**config.mk**
```make
export PLATFORM = asap7
export DESIGN_NAME = dbg_run_ctrl
export DESIGN_NICKNAME = d
export VERILOG_FILES = /design/src/rtl/dbg_pkg.sv /design/src/rtl/dbg_bp_match.sv /design/src/rtl/dbg_run_ctrl.sv
export SDC_FILE = /design/constraint.sdc
export NUM_CORES = 1
export LEC_CHECK = 0
export BUFFER_PORTS_ARGS = -buffer_cell BUFx2_ASAP7_75t_R
export CORE_AREA = 1 1 17 17.2
export CORNER = BC
export CTS_CLUSTER_DIAMETER = 10
export DETAILED_ROUTE_END_ITERATION = 7
export DIE_AREA = 0 0 18 18.2
export GPL_TIMING_DRIVEN = 0
export PLACE_DENSITY = 0.79
export REMOVE_ABC_BUFFERS = 1
export SETUP_SLACK_MARGIN = 10.0
export SYNTH_ARGS = -nofsm -noshare
export SYNTH_HDL_FRONTEND = slang
export SYNTH_SLANG_ARGS = --single-unit
```
**constraint.sdc**
```tcl
# times in ps, capacitances in fF
create_clock -name CLK -period 670 [get_ports CLK]
set_input_delay 67 -clock CLK [delete_from_list [all_inputs] [get_ports CLK]]
set_output_delay 67 -clock CLK [all_outputs]
set_load 2 [all_outputs]
```
**src/rtl/dbg_pkg.sv**
```systemverilog
`default_nettype none
// +--------------------------------------------------------------------------+
// | dbg_pkg: shared encodings for the debug run-control unit                 |
// | Revision: 1.0                                                            |
// +--------------------------------------------------------------------------+
package dbg_pkg;

    localparam int NUM_BP_DEF = 4;
    localparam int CNT_W_DEF  = 32;

    localparam logic [2:0] c_cmd_nop     = 3'd0;
    localparam logic [2:0] c_cmd_halt    = 3'd1;
    localparam logic [2:0] c_cmd_run     = 3'd2;
    localparam logic [2:0] c_cmd_step    = 3'd3;
    localparam logic [2:0] c_cmd_set_bp  = 3'd4;
    localparam logic [2:0] c_cmd_clr_bp  = 3'd5;
    localparam logic [2:0] c_cmd_clr_cnt = 3'd6;

    localparam logic [1:0] c_cause_none = 2'd0;
    localparam logic [1:0] c_cause_halt = 2'd1;
    localparam logic [1:0] c_cause_bp   = 2'd2;
    localparam logic [1:0] c_cause_step = 2'd3;

    typedef enum logic [1:0] {
        ST_RUN     = 2'd0,
        ST_HALTING = 2'd1,
        ST_HALTED  = 2'd2,
        ST_STEP    = 2'd3
    } state_e;

endpackage
`default_nettype wire

```
**src/rtl/dbg_bp_match.sv**
```systemverilog
`default_nettype none
// +--------------------------------------------------------------------------+
// | dbg_bp_match: breakpoint register file, parallel EIP compare, priority   |
// | encoder (lowest matching index wins). Revision: 1.0                      |
// +--------------------------------------------------------------------------+
module dbg_bp_match
    import dbg_pkg::*;
#(
    parameter int NUM_BP = NUM_BP_DEF
) (
    input  logic        clk,
    input  logic        rst_n,
    input  logic        set_en,
    input  logic        clr_en,
    input  logic [1:0]  idx,
    input  logic [31:0] set_addr,
    input  logic [31:0] eip,
    output logic        hit,
    output logic [1:0]  hit_idx
);

    logic [31:0]       bp_addr_q [NUM_BP];
    logic [31:0]       bp_addr_d [NUM_BP];
    logic [NUM_BP-1:0] bp_valid_q;
    logic [NUM_BP-1:0] bp_valid_d;

    always_comb begin
        bp_addr_d  = bp_addr_q;
        bp_valid_d = bp_valid_q;
        if (set_en) begin
            bp_addr_d[idx]  = set_addr;
            bp_valid_d[idx] = 1'b1;
        end
        if (clr_en) begin
            bp_valid_d[idx] = 1'b0;
        end
    end

    always_ff @(posedge clk or negedge rst_n) begin
        if (!rst_n) begin
            bp_valid_q <= '0;
            for (int i = 0; i < NUM_BP; i++) begin
                bp_addr_q[i] <= '0;
            end
        end else begin
            bp_valid_q <= bp_valid_d;
            bp_addr_q  <= bp_addr_d;
        end
    end

    // Scan downward so the lowest matching entry is the one left standing.
    always_comb begin
        hit     = 1'b0;
        hit_idx = 2'd0;
        for (int i = NUM_BP - 1; i >= 0; i--) begin
            if (bp_valid_q[i] && (bp_addr_q[i] == eip)) begin
                hit     = 1'b1;
                hit_idx = 2'(i);
            end
        end
    end

endmodule
`default_nettype wire

```
**src/rtl/dbg_run_ctrl.sv**
```systemverilog
`default_nettype none
// +--------------------------------------------------------------------------+
// | dbg_run_ctrl: debug run control - halt/run/step FSM, breakpoint halts,   |
// | fetch freeze and retired-instruction counter. Revision: 1.0              |
// +--------------------------------------------------------------------------+
module dbg_run_ctrl
    import dbg_pkg::*;
#(
    parameter int NUM_BP = NUM_BP_DEF,
    parameter int CNT_W  = CNT_W_DEF
) (
    input  logic             CLK,
    input  logic             RST_N,
    input  logic             F2D_v,
    input  logic             D2F_stall,
    input  logic             E2W_v,
    input  logic             W2E_stall,
    input  logic [31:0]      E2W_current_eip,
    input  logic             pipe_empty,
    input  logic             cmd_valid,
    output logic             cmd_ready,
    input  logic [2:0]       cmd_op,
    input  logic [1:0]       cmd_idx,
    input  logic [31:0]      cmd_data,
    output logic             dbg_freeze,
    output logic             dbg_halted,
    output logic [1:0]       halt_cause,
    output logic [1:0]       bp_hit_idx,
    output logic [CNT_W-1:0] retire_count
);

    state_e           state_q, state_d;
    logic             freeze_q, freeze_d;
    logic             halted_q, halted_d;
    logic             ready_q, ready_d;
    logic [1:0]       cause_q, cause_d;
    logic [1:0]       hit_idx_q, hit_idx_d;
    logic             skip_bp_q, skip_bp_d;
    logic [CNT_W-1:0] count_q, count_d;

    logic       w_retire;
    logic       w_fetch_fire;
    logic       w_accept;
    logic       w_bp_hit;
    logic [1:0] w_bp_idx;
    logic       w_leave_halted;

    assign w_retire     = E2W_v && !W2E_stall;
    assign w_fetch_fire = F2D_v && !D2F_stall;
    assign w_accept     = cmd_valid && ready_q;

    dbg_bp_match #(
        .NUM_BP (NUM_BP)
    ) u_bp_match (
        .clk      (CLK),
        .rst_n    (RST_N),
        .set_en   (w_accept && (cmd_op == c_cmd_set_bp)),
        .clr_en   (w_accept && (cmd_op == c_cmd_clr_bp)),
        .idx      (cmd_idx),
        .set_addr (cmd_data),
        .eip      (E2W_current_eip),
        .hit      (w_bp_hit),
        .hit_idx  (w_bp_idx)
    );

    always_comb begin
        state_d        = state_q;
        cause_d        = cause_q;
        hit_idx_d      = hit_idx_q;
        w_leave_halted = 1'b0;

        case (state_q)
            ST_RUN: begin
                // A breakpoint outranks a HALT command landing in the same cycle.
                if (w_retire && !skip_bp_q && w_bp_hit) begin
                    state_d   = ST_HALTING;
                    cause_d   = c_cause_bp;
                    hit_idx_d = w_bp_idx;
                end else if (w_accept && (cmd_op == c_cmd_halt)) begin
                    state_d = ST_HALTING;
                    cause_d = c_cause_halt;
                end
            end
            ST_HALTING: begin
                if (pipe_empty) begin
                    state_d = ST_HALTED;
                end
            end
            ST_HALTED: begin
                if (w_accept && (cmd_op == c_cmd_run)) begin
                    state_d        = ST_RUN;
                    cause_d        = c_cause_none;
                    w_leave_halted = 1'b1;
                end else if (w_accept && (cmd_op == c_cmd_step)) begin
                    state_d        = ST_STEP;
                    cause_d        = c_cause_none;
                    w_leave_halted = 1'b1;
                end
            end
            ST_STEP: begin
                if (w_fetch_fire) begin
                    state_d = ST_HALTING;
                    cause_d = c_cause_step;
                end
            end
            default: begin
                state_d = ST_HALTED;
            end
        endcase

        freeze_d = (state_d == ST_HALTING) || (state_d == ST_HALTED);
        halted_d = (state_d == ST_HALTED);
        ready_d  = (state_d == ST_RUN) || (state_d == ST_HALTED);

        // Resuming from a breakpoint EIP must not re-trigger on that same EIP.
        if (w_leave_halted) begin
            skip_bp_d = 1'b1;
        end else if (w_retire) begin
            skip_bp_d = 1'b0;
        end else begin
            skip_bp_d = skip_bp_q;
        end

        if (w_accept && (cmd_op == c_cmd_clr_cnt)) begin
            count_d = '0;
        end else if (w_retire) begin
            count_d = count_q + CNT_W'(1);
        end else begin
            count_d = count_q;
        end
    end

    always_ff @(posedge CLK or negedge RST_N) begin
        if (!RST_N) begin
            state_q   <= ST_HALTED;
            freeze_q  <= 1'b1;
            halted_q  <= 1'b1;
            ready_q   <= 1'b1;
            cause_q   <= c_cause_none;
            hit_idx_q <= 2'd0;
            skip_bp_q <= 1'b0;
            count_q   <= '0;
        end else begin
            state_q   <= state_d;
            freeze_q  <= freeze_d;
            halted_q  <= halted_d;
            ready_q   <= ready_d;
            cause_q   <= cause_d;
            hit_idx_q <= hit_idx_d;
            skip_bp_q <= skip_bp_d;
            count_q   <= count_d;
        end
    end

    assign cmd_ready    = ready_q;
    assign dbg_freeze   = freeze_q;
    assign dbg_halted   = halted_q;
    assign halt_cause   = cause_q;
    assign bp_hit_idx   = hit_idx_q;
    assign retire_count = count_q;

endmodule
`default_nettype wire
```
Yosys cells after proc, flatten, opt, wreduce, memory -nomap -nowiden. Index checks and enable logic that the tools add are counted. Widths: inputs -> output; s select.

Bitwise gates (word level): 4. Order comparisons: 4. Equality and inequality tests: 18. Reduce and logical (&&, ||, !) cells: 29. Multiplexer cells: 35. Add/subtract/negate cells: 1.

Operators with widths (count): $bwmux 128 (1); $eq 32x32->1 (4); $mux 32 (3); $demux 32 s2 (1); $add 32x1->32 const B (1); $mux 2 (15); $logic_and 1x1->1 (17); $mux 1 (10); $eq 3x3->1 const B (3); $mux 4 (2); $pmux 2 s4 (1); $eq 2x2->1 const B (3); $eq 3x2->1 const B (2); $ne 3x3->1 const B (2); $pmux 2 s3 (1); $and 4x4->4 (1); $eq 2x1->1 const B (2); $logic_not 2->1 (2); $not 4->4 (1); $or 4x4->4 (1); $reduce_and 4->1 (1); $reduce_bool 2->1 (2); $eq 3x1->1 const B (1); $ge 3x3->1 const B (1); 10 further kinds (13).

Logic and storage cells: 104. Register bits: 174. Input port bits: 77. Output and inout bits: 39.

Longest topological paths before layout. Gate-level depths: netlist (run 1).

Depth in word-level cells: 11. Depth in mapped cells: 10. Mapped depth without buffers: 8.

Hierarchy. Synthesis (run 1) repeated with hierarchy kept, for this count alone.

Cell total of the unflattened synthesis: 935. Area, all modules: 139.895 µm².

By module, submodules not included: dbg_bp_match (area each 104.072 µm², times used 1, cells each 673, sequential area each 50.039 µm²); dbg_run_ctrl (area each 35.823 µm², times used 1, cells each 262, sequential area each 15.921 µm²).

Least setup slack after synthesis (run 1). No wires, ideal clock.

Path type: input port to flip-flop. Start: input E2W_current_eip[26]. End: register freeze_q, in the netlist dbg_freeze. Setup time: 15.1 ps. Path slack: 372.2 ps. Stages on the path: 10. Required time: 654.9 ps. Path buffers: 2. Data arrival time: 282.7 ps. Path through: BUFx6f > AO22x2 > OR4x1 > OR5x1 > OR4x1 > OR5x1 > AO31x2 > AO21x1 > BUFx6f > XNOR2x1.

Word-level cells in the longest chain between the ends: 11. Elaborated cells on any way between the ends: 18. Those cells by class: eq/ne: 6; mux: 6; reduce/logical: 6.

RTL lines: from (decl) (RTL line dbg_run_ctrl.sv:18) `input logic [31:0] E2W_current_eip,`; $eq 32x32->1 (RTL line dbg_bp_match.sv:56) `if (bp_valid_q[i] && (bp_addr_q[i] == eip)) begin`; $logic_and 1x1->1 (RTL line dbg_bp_match.sv:56); $mux 1 (3 in series) (RTL line dbg_bp_match.sv:56); $mux 1 * (RTL line dbg_bp_match.sv:56); $logic_and 1x1->1 * (RTL line dbg_run_ctrl.sv:75) `if (w_retire && !skip_bp_q && w_bp_hit) begin`; $mux 2 * (RTL line dbg_run_ctrl.sv:75); $pmux 2 s4 * (RTL line dbg_run_ctrl.sv:72) `case (state_q)`; $eq 2x1->1 or $eq 2x2->1 (tied branches) (RTL line dbg_run_ctrl.sv:111) `freeze_d = (state_d == ST_HALTING) || (state_d == ST_HALTED);`; $logic_or 1x1->1 * (RTL line dbg_run_ctrl.sv:111); named net freeze_d (RTL line dbg_run_ctrl.sv:33) `logic freeze_q, freeze_d;`; to (signal assigned) (RTL line dbg_run_ctrl.sv:145) `freeze_q <= freeze_d;`; to (decl) (RTL line dbg_run_ctrl.sv:33).

The timed path passes the listed nets; every way through them passes the cells marked *. A chain may end at the register's enable or synchronous reset.

Final worst setup path (run 1).
Start: register u_bp_match.bp_addr_q[78] (netlist name). End: register freeze_q, in the netlist dbg_freeze.

Word-level cells in the longest chain between the ends: 9. Elaborated cells on any way between the ends: 10. Those cells by class: eq/ne: 3; mux: 4; reduce/logical: 3.

RTL lines: from (decl) (RTL line dbg_bp_match.sv:22) `logic [31:0] bp_addr_q [NUM_BP];`; from (signal assigned) (RTL line dbg_bp_match.sv:47) `bp_addr_q <= bp_addr_d;`; $eq 32x32->1 * (RTL line dbg_bp_match.sv:56); $logic_and 1x1->1 * (RTL line dbg_bp_match.sv:56); $mux 1 * (2 in series) (RTL line dbg_bp_match.sv:56); $logic_and 1x1->1 * (RTL line dbg_run_ctrl.sv:75); $mux 2 * (RTL line dbg_run_ctrl.sv:75); $pmux 2 s4 * (RTL line dbg_run_ctrl.sv:72); $eq 2x1->1 or $eq 2x2->1 (tied branches) (RTL line dbg_run_ctrl.sv:111); $logic_or 1x1->1 * (RTL line dbg_run_ctrl.sv:111); named net freeze_d (RTL line dbg_run_ctrl.sv:33).

Marked as above.

==> metrics.yaml, run 1 <==
status: "complete, no violations"
rows: 59
yosys_most_used_dff: "DFFASRHQNx1"
drive_above_1_share: 0.253
power_density_nw_per_um2: 11000
dieArea_um2: 328
cp-end-kind: "flip-flop"
tritoncts: "done"
root_buffer: "BUFx4"
finalCriticalPeriod_ps: 290
critical_path.top_delay_family: "simple AND/OR/NAND/NOR gates"
final.setup.tns_ps: 0
ys_seq_area_frac: 0.479
min_path_type: "in -> async"
path_max_fanout: 4
wirelength_mm: 2.91
overflow: 0
max-cap-violations: 0
postLayoutSetupSlackWorst_ps: 380
cts_max_path_buffers: 2
utilization: 0.633
worstSetupPathType: "reg -> reg"
cts_made_buffers: 17
area_delta_synth_final_pct: 16.7
core_um2: 254
ios: 116
clock_latency_ps: 64
syn_avg_cell_area_um2: 0.151
max-vdd-ir-drop_uv: 3730
start_kind: "flip-flop"
worst_pin_slew_ps: 166
power.internal_mw: 1.19
io_buffers: 115
rrSetupSlack_ps: 380
worst_path_most_repeated_cell: "OR5x1"
switching_share: 0.331
mostFrequentLayoutCells: "174 x DFFASRHQNx1, 174 x TIEHIx1, 156 x NOR2x1"
slowest_delay_ps: 47
finalCritPeriodShare: 0.433
cts.sinks: 174
cts_setup_buffers: 0
n_fill_cell: 1290
drtIter0Drc: 257
leakage_nw: 82.4
crit_start: "u_bp_match.bp_addr_q[78]"
cp.arrival_ps: 341
fmax_ghz: 3.44
clk_pin_slew_ps: 16
clock_skew_ps: 4.64
die_h_um: 18.2
clkPwrFrac: 0.192
path_cells: "XNOR2x2 -> OR5x1 -> OR4x2 -> OR4x1 -> OR5x1 -> AO31x2 -> AO21x1 -> XNOR2x1"
grt_pass1_vias: 8604
place.detailed.hpwl_mm: 2.21
synth_area_um2: 138
ctsResizeCount: 0
async_reset_ff_frac: 1.00
grt.total_usage: 0.109
power_frac_seq: 0.448
ys_types: 39
die_w_um: 18
finalHoldViolations: 0
diodes: 0
crit_buf_inv: 0
nets: 1249
grt_setup_unrepaired: "no"
crit_slowest_cell: "DFFASRHQNx1"
h-tree-depth: 4
r2r_start: "u_bp_match.bp_addr_q[78]"
synthCells: 910
pwr-share-comb: 0.359
ctsHoldBuffers: 0
grt_first_pass_wirelength_mm: 4.51
gp_congestion: 0.591
routed_via_density: 7.18
wl_per_cell_um: 2.23
slew_headroom: 0.480
finalPower_mw: 1.77
finalSetupViolCount: 0
holdWs_ps: 11.3
grt_max_degree: 78
vias: 9359
slew_viol_final: 0
ys_seq_elements: 174
multiInputGateArea_um2: 64.9
yosysWarningCount: 1
crit_required_ps: 721
seq_area_um2: 66.0
start_util: 0.543
ant_nets: 0
preCtsSetupSlack_ps: 345
drtPass1Iterations: 4
switching_power_uw: 588
drc_errors: 0
## worst paths after layout
check | end | depth (start not counted)
worst max-delay path | dbg_freeze | 8
worst min-delay path | u_bp_match.bp_addr_q[71] | 1
worst max register to register | dbg_freeze | 8
worst min register to register | halt_cause[1] | 1
max in group asynchronous | dbg_halted | 2
min in group CLK | u_bp_match.bp_addr_q[123] | 2
## final cells by class
type | count | share of cell area
sequential | 174 | 0.410
multi-input combinational | 623 | 0.404
timing repair buffer | 121 | 0.0643
tie | 174 | 0.0474
clock buffer | 21 | 0.0248
tap | 118 | 0.0214
inverter | 61 | 0.0166
clock inverter | 11 | 0.0112
## sequential cells by signal (all words and copies together), names as in the netlist
signal and count:
skip_bp_q 1, retire_count 32, dbg_halted 1, u_bp_match.bp_addr_q 128, bp_hit_idx 2, cmd_ready 1
state_q 2, u_bp_match.bp_valid_q 4, dbg_freeze 1, halt_cause 2
## cells in the mapped netlist, types with 3 or more instances
library cell | number | area share
DFFASRHQNx1 | 174 | 0.48
AO22x1 | 10 | 0.0095
BUFx2 | 39 | 0.021
OAI22x1 | 14 | 0.015
AOI21x1 | 4 | 0.0034
AND3x1 | 25 | 0.016
OA21x2 | 10 | 0.0074
NAND2x1 | 25 | 0.016
OR4x1 | 27 | 0.020
OR4x2 | 6 | 0.0051
AND2x2 | 21 | 0.013
NOR2x1 | 156 | 0.099
BUFx3 | 6 | 0.0038
AND4x1 | 4 | 0.0030
OAI21x1 | 11 | 0.0093
XOR2x2 | 12 | 0.014
OR5x1 | 13 | 0.011
OR2x2 | 9 | 0.0057
OR3x1 | 28 | 0.018
BUFx6f | 4 | 0.0042
OA33x2 | 3 | 0.0032
XNOR2x2 | 71 | 0.083
AO21x1 | 155 | 0.098
INVx1 | 61 | 0.019
## power by group through the flow
stage / registers (mW) / logic (mW) / clock network [mW]
6_report: 0.795 / 0.637 / 0.341
5_1_grt: 0.805 / 0.663 / 0.354
3_3_place_gp: 0.805 / 0.626 / 0
4_1_cts: 0.794 / 0.636 / 0.342
2_1_floorplan: 0.779 / 0.527 / 0
3_5_place_dp: 0.802 / 0.633 / 0
## routing by layer
metal / GRT usage / up-vias / wire length, µm
M3: 0.220 / 665 / 1430
M7: 0 / - / 0
M4: 0.0332 / 80 / 360
M2: 0.255 / 5198 / 1020
M6: 0 / 0 / 0
M5: 0.0290 / 0 / 98
M1: - / 3416 / -
## cell families after synthesis
kind of cell           synth area share
AND/OR/NAND/NOR                   0.213
AO/OA/AOI/OAI                     0.158
flip-flops                        0.479
buffers and inverters            0.0498
XOR/XNOR                         0.0992
other                          0.000318
## per-stage QoR
stage,cells,cell area (µm²)
after floorplan,1032,141
after global placement,1265,153
after detailed placement,1271,155
after CTS,1303,161
after global routing,1303,161
final,1303,161
No activity file was read; power rests on OpenSTA's default activity.
==> run 2: changes to the inputs <==
--- a/config.mk
+++ b/config.mk
@@ -6,13 +6,13 @@
 export NUM_CORES = 1
 export LEC_CHECK = 0
 export BUFFER_PORTS_ARGS = -buffer_cell BUFx2_ASAP7_75t_R
-export CORE_AREA = 1 1 17 17.2
+export CORE_AREA = 1 1 17.1 17.3
 export CORNER = BC
 export CTS_CLUSTER_DIAMETER = 10
 export DETAILED_ROUTE_END_ITERATION = 7
-export DIE_AREA = 0 0 18 18.2
+export DIE_AREA = 0 0 18.1 18.3
 export GPL_TIMING_DRIVEN = 0
-export PLACE_DENSITY = 0.79
+export PLACE_DENSITY = 0.81
 export REMOVE_ABC_BUFFERS = 1
 export SETUP_SLACK_MARGIN = 10.0
 export SYNTH_ARGS = -nofsm -noshare
==> constraint.sdc (replaced) <==
# times in ps, capacitances in fF
create_clock -name CLK -period 250 [get_ports CLK]
set_input_delay 25 -clock CLK [delete_from_list [all_inputs] [get_ports CLK]]
set_output_delay 25 -clock CLK [all_outputs]
set_load 2 [all_outputs]
==> run 2 against run 1 <==
Against the previous run:
- the run now ends with hold timing, setup timing unresolved
- clock-buffer cell count decreased by 3
- sequential share of layout area decreased by 2.9 points
- non-clock buffer count increased by 134
- cell area increased by 7.5%
- worst hold slack got worse by 12 ps
- routed wire length increased by 8.8%
- clock power increased to 2.7 times the previous value
- first-iteration DRC count decreased by 3.1%
- combinational power increased to 3.0 times the previous value
- clock skew increased by 1.3 ps
- power increased to 2.8 times the previous value
==> metrics.yaml, run 2 (synthesis results as in run 1) <==
status: "finished with violations"
failed_checks: "hold timing, setup timing"
largest_reg_flops: 128
finalHoldViolations: 3
grt_first_pass_wirelength_mm: 4.77
place.detailed.hpwl_mm: 2.20
cts_made_buffers: 17
wl_m4_um: 440
crit_buf_inv: 0
mostFrequentLayoutCells: "214 x BUFx2, 174 x DFFASRHQNx1, 174 x TIEHIx1"
crit_slowest_cell: "DFFASRHQNx1"
final.setup.tns_ps: -168
grt_max_degree: 78
max-cap-violations: 0
cts.sinks: 174
routed-wl-m3_mm: 1.60
die_w_um: 18.1
crit_required_ps: 299
io_buffers: 115
finalCriticalPeriod_ps: 280
tritoncts: "done"
clk_pin_slew_ps: 16
die_h_um: 18.3
finalCritPeriodShare: 1.12
final_common_cell: "BUFx2"
critical_path.top_delay_family: "simple AND/OR/NAND/NOR gates"
slew_viol_final: 0
routed_via_density: 7.12
globalRoutem2Util: 0.266
grtUsagem3: 0.226
cp.arrival_ps: 329
slew_headroom: 0.538
nets: 1387
clock_skew_ps: 5.91
postLayoutSetupSlackWorst_ps: -30.1
rows: 60
ant_nets: 0
area_delta_synth_final_pct: 25.4
vias: 10275
diodes: 0
grt_setup_unrepaired: "yes"
overflow: 0
grt_pass1_vias: 9159
n_fill_cell: 1229
wirelength_mm: 3.16
dieArea_um2: 331
cts_max_path_buffers: 2
min_path_type: "in -> reg"
grt.total_usage: 0.112
max-vdd-ir-drop_uv: 11300
drive_above_1_share: 0.334
finalSetupViolCount: 8
fmax_ghz: 3.57
h-tree-depth: 4
path_max_fanout: 4
wirelength_m2_mm: 1.02
holdWs_ps: -0.463
start_kind: "flip-flop"
final_cell_area_um2: 173
drc_errors: 0
cp-end-kind: "flip-flop"
drtPass1Iterations: 4
root_buffer: "BUFx4"
gp_congestion: 0.581
regMostFlops: "u_bp_match.bp_addr_q"
placed_cells: 1273
core_um2: 260
power_density_nw_per_um2: 28500
start_util: 0.530
worst_path_most_repeated_cell: "OR4x1"
wl_per_cell_um: 2.19
worstSetupPathType: "reg -> reg"
worst_pin_slew_ps: 148
grtUsagem4: 0.0290
placed_cell_area_um2: 155
layout.cells.non_filler: 1443
slowest_delay_ps: 46
path_cells: "XNOR2x2 -> OR4x1 -> OR4x1 -> OR4x2 -> OR3x4 -> AO31x2 -> AO21x2 -> XNOR2x1"
leakage_nw: 91.0
drtIter0Drc: 249
clock_latency_ps: 66
grt_most_used_layer: "M2"
ios: 116
-- run 2: cell count changes in the layout (fill, tap and decap cells not counted), moves of 2 or more --
cell	change
CKINVDCx8	+2
CKINVDCx6p67	+3
AND3x4	+4
BUFx3	+35
BUFx12	-2
BUFx2	+98
AO21x1	-2
AO21x2	+2
-- run 2: repair_timing --
item | in CTS | in global routing
endpoints found under the setup margin | 62 | 20
hold buffers | 91 | 8
pin swaps | 26 | 7
gates resized for setup | 8 | 2
setup buffers | 27 | 8
gates cloned | 1 | 3
endpoints found under the hold margin | 159 | 19
-- run 2: worst paths after layout --
| check | from | endpoint | slack, ps | cells after the start |
|---|---|---|---|---|
| min | cmd_data[5] | u_bp_match.bp_addr_q[101] | -0.5 | 4 |
| max in group asynchronous | RST_N | u_bp_match.bp_addr_q[77] | 137 | 6 |
| max | u_bp_match.bp_addr_q[119] | dbg_freeze | -30 | 8 |
| min reg2reg | halt_cause[1] | halt_cause[1] | 38 | 1 |
| min in group asynchronous | RST_N | retire_count[25] | 7 | 5 |
| max reg2reg | u_bp_match.bp_addr_q[119] | dbg_freeze | -30 | 8 |
-- run 2: layer usage --
metal,up-vias,part of all wire
M7,-,0
M6,0,0
M5,0,0.032
M4,82,0.14
M3,881,0.51
M2,5611,0.32
M1,3701,-
-- run 2: cell type report --
cell class	count	area, µm²	share of cell area
Tie cell	174	7.61	0.0441
Inverter	61	2.68	0.0155
Timing Repair Buffer	255	20.6	0.119
Clock buffer	18	3.44	0.0199
Tap cell	120	3.50	0.0203
Sequential cell	174	66.0	0.382
Multi-Input combinational cell	627	65.8	0.381
Clock inverter	14	3.08	0.0178
-- run 2: tightest hold or removal path: cells and delay by family --
family	cells	cell delay (ps)
AOI/OAI and AO/OA	1	15
buffers and inverters	3	37
-- run 2: metrics by stage --
step           power [mW]  hold WS [ps]  setup slack, ps  utilization
6_report             4.92        -0.463            -30.1        0.665
5_1_grt              5.05        0.0494            -33.7        0.665
4_1_cts              4.89       0.00144            -25.0        0.658
3_5_place_dp         3.84          34.1            -36.9        0.597
3_3_place_gp         3.83          38.1             -106        0.589
2_1_floorplan        3.50        -0.792            -63.5            -
-- run 2: report_power, final --
part | switching [mW] | internal [mW]
logic | 0.735 | 1.16
clock network | 0.479 | 0.437
registers | 0.448 | 1.66
==> run 3: changes to the inputs <==
--- a/config.mk
+++ b/config.mk
@@ -12,7 +12,7 @@
 export DETAILED_ROUTE_END_ITERATION = 7
 export DIE_AREA = 0 0 18.1 18.3
 export GPL_TIMING_DRIVEN = 0
-export PLACE_DENSITY = 0.81
+export PLACE_DENSITY = 0.88
 export REMOVE_ABC_BUFFERS = 1
 export SETUP_SLACK_MARGIN = 10.0
 export SYNTH_ARGS = -nofsm -noshare
==> run 3 against run 2 <==
Against the previous run:
- the run ends with setup timing unresolved
- largest power group unchanged
- via count up 4.1%
- core utilization up 0.76 points
- largest cell class unchanged
- non-clock buffer count up 18
- sequential cell count unchanged
==> metrics.yaml, run 3 (synthesis results as in run 1) <==
drtPass1Iterations: 4
clock_latency_ps: 65
finalCritPeriodShare: 1.10
layout.cells.non_filler: 1461
rrSetupSlack_ps: -26
cts_made_buffers: 17
crit_slowest_cell: "DFFASRHQNx1"
largest_reg_flops: 128
postLayoutSetupSlackWorst_ps: -26.0
switching_power_mw: 1.70
finalHoldViolations: 0
utilization: 0.672
worstSetupPathType: "reg -> reg"
die_h_um: 18.3
die_w_um: 18.1
fmax_ghz: 3.62
status: "finished with violations"
drive_above_1_share: 0.342
failed_checks: "setup timing"
grt_max_degree: 80
wirelength_mm: 3.40
worst_pin_slew_ps: 207
drtIter0Drc: 236
leakage_nw: 92.4
pwr-share-comb: 0.393
crit_required_ps: 298
clkPwrFrac: 0.187
place.detailed.hpwl_mm: 2.25
routed_via_density: 7.32
wl_per_cell_um: 2.33
h-tree-depth: 4
clock_skew_ps: 5.11
final_common_cell: "BUFx2"
regMostFlops: "u_bp_match.bp_addr_q"
grt_first_pass_wirelength_mm: 5.06
preCtsSetupSlack_ps: -35.2
vias: 10699
start_util: 0.530
grt.total_usage: 0.119
diodes: 0
max-cap-violations: 0
crit_buf_inv: 0
io_buffers: 115
slowest_delay_ps: 47
tritoncts: "done"
slew_viol_final: 0
drc_errors: 0
power.internal_mw: 3.32
ios: 116
slew_headroom: 0.353
routed-wl-m3_mm: 1.76
wl_m4_um: 503
root_buffer: "BUFx4"
max-vdd-ir-drop_uv: 12200
rows: 60
cts.sinks: 174
min_path_type: "in -> reg"
finalSetupViolCount: 8
critical_path.top_delay_family: "simple AND/OR/NAND/NOR gates"
grt_pass1_vias: 9576
wirelength_m2_mm: 1.01
gp_congestion: 0.610
core_um2: 260
placed_cells: 1273
finalCriticalPeriod_ps: 276
grt_setup_unrepaired: "yes"
overflow: 0
nets: 1405
cts_max_path_buffers: 2
area_delta_synth_final_pct: 26.9
ant_nets: 0
dieArea_um2: 331
path_max_fanout: 4
start_kind: "flip-flop"
cp-end-kind: "flip-flop"
clk_pin_slew_ps: 14
power_frac_seq: 0.419
power_density_nw_per_um2: 28800
path_cells: "XNOR2x2 -> OR4x1 -> OR5x1 -> OR5x2 -> OA33x2 -> AO31x2 -> AO21x2 -> XNOR2x1"
cp.arrival_ps: 324
switching_share: 0.339
mostFrequentLayoutCells: "219 x BUFx2, 174 x DFFASRHQNx1, 174 x TIEHIx1"
run 3: area by class of cell:
type                            count  area [µm²]
Inverter                           61        2.67
Fill cell                        1077        85.1
Clock buffer                       18        3.60
Sequential cell                   174        66.0
Clock inverter                     14        3.43
Timing Repair Buffer              273        22.1
Tie cell                          174        7.61
Multi-Input combinational cell    627        65.8
Tap cell                          120        3.50
run 3: final timing paths:
path,start,to,cells past startpoint
setup / recovery,u_bp_match.bp_addr_q[32],dbg_freeze,8
min in group asynchronous,RST_N,dbg_freeze,5
setup reg to reg,u_bp_match.bp_addr_q[32],dbg_freeze,8
max in group asynchronous,RST_N,u_bp_match.bp_addr_q[119],6
hold reg to reg,halt_cause[1],halt_cause[1],1
hold / removal,cmd_data[25],u_bp_match.bp_addr_q[57],4
run 3: what timing repair did:
| action | CTS | global route |
|---|---|---|
| pin swaps | 32 | 14 |
| endpoints found under the hold margin | 180 | 7 |
| resized for setup | 6 | 2 |
| setup endpoints to repair | 42 | 37 |
| setup buffers | 37 | 10 |
| gates cloned | 1 | 3 |
| hold buffers | 100 | 5 |
run 3: worst register-to-register path, stage by stage, from the launching register on:
cell	delay, ps
DFFASRHQNx1	47
XNOR2x2	28
OR4x1	28
OR5x1	35
OR5x2	36
OA33x2	30
AO31x2	22
AO21x2	24
XNOR2x1	10
run 3: per-stage QoR:
| stage | TNS, ps | hold slack [ps] | cell area, µm² | total power, mW |
|---|---|---|---|---|
| global placement | -12815 | 38.1 | 153 | 3.82 |
| detailed placement | -326 | 38.4 | 155 | 3.84 |
| floorplan | -7700 | -0.792 | 141 | 3.50 |
| finish | -138 | 1.53 | 175 | 5.02 |
| CTS | -125 | 0.0744 | 173 | 4.95 |
| global route | -172 | 0.114 | 175 | 5.13 |
run 3: power groups by stage:
stage / Combinational, mW / Sequential [mW] / Clock [mW]
3_3_place_gp: 1.67 / 2.15 / 0
2_1_floorplan: 1.41 / 2.09 / 0
5_1_grt: 2.04 / 2.13 / 0.969
4_1_cts: 1.92 / 2.10 / 0.936
3_5_place_dp: 1.70 / 2.15 / 0
6_report: 1.98 / 2.11 / 0.941
run 3: per-layer routing:
metal  part of all wire  vias to the layer above  global-route usage
M7                    0                        -                   0
M6                    0                        0                   0
M5                0.039                        0              0.0373
M4                 0.15                      108              0.0316
M3                 0.52                      990               0.250
M2                 0.30                     5863               0.266
M1                    -                     3738                   -
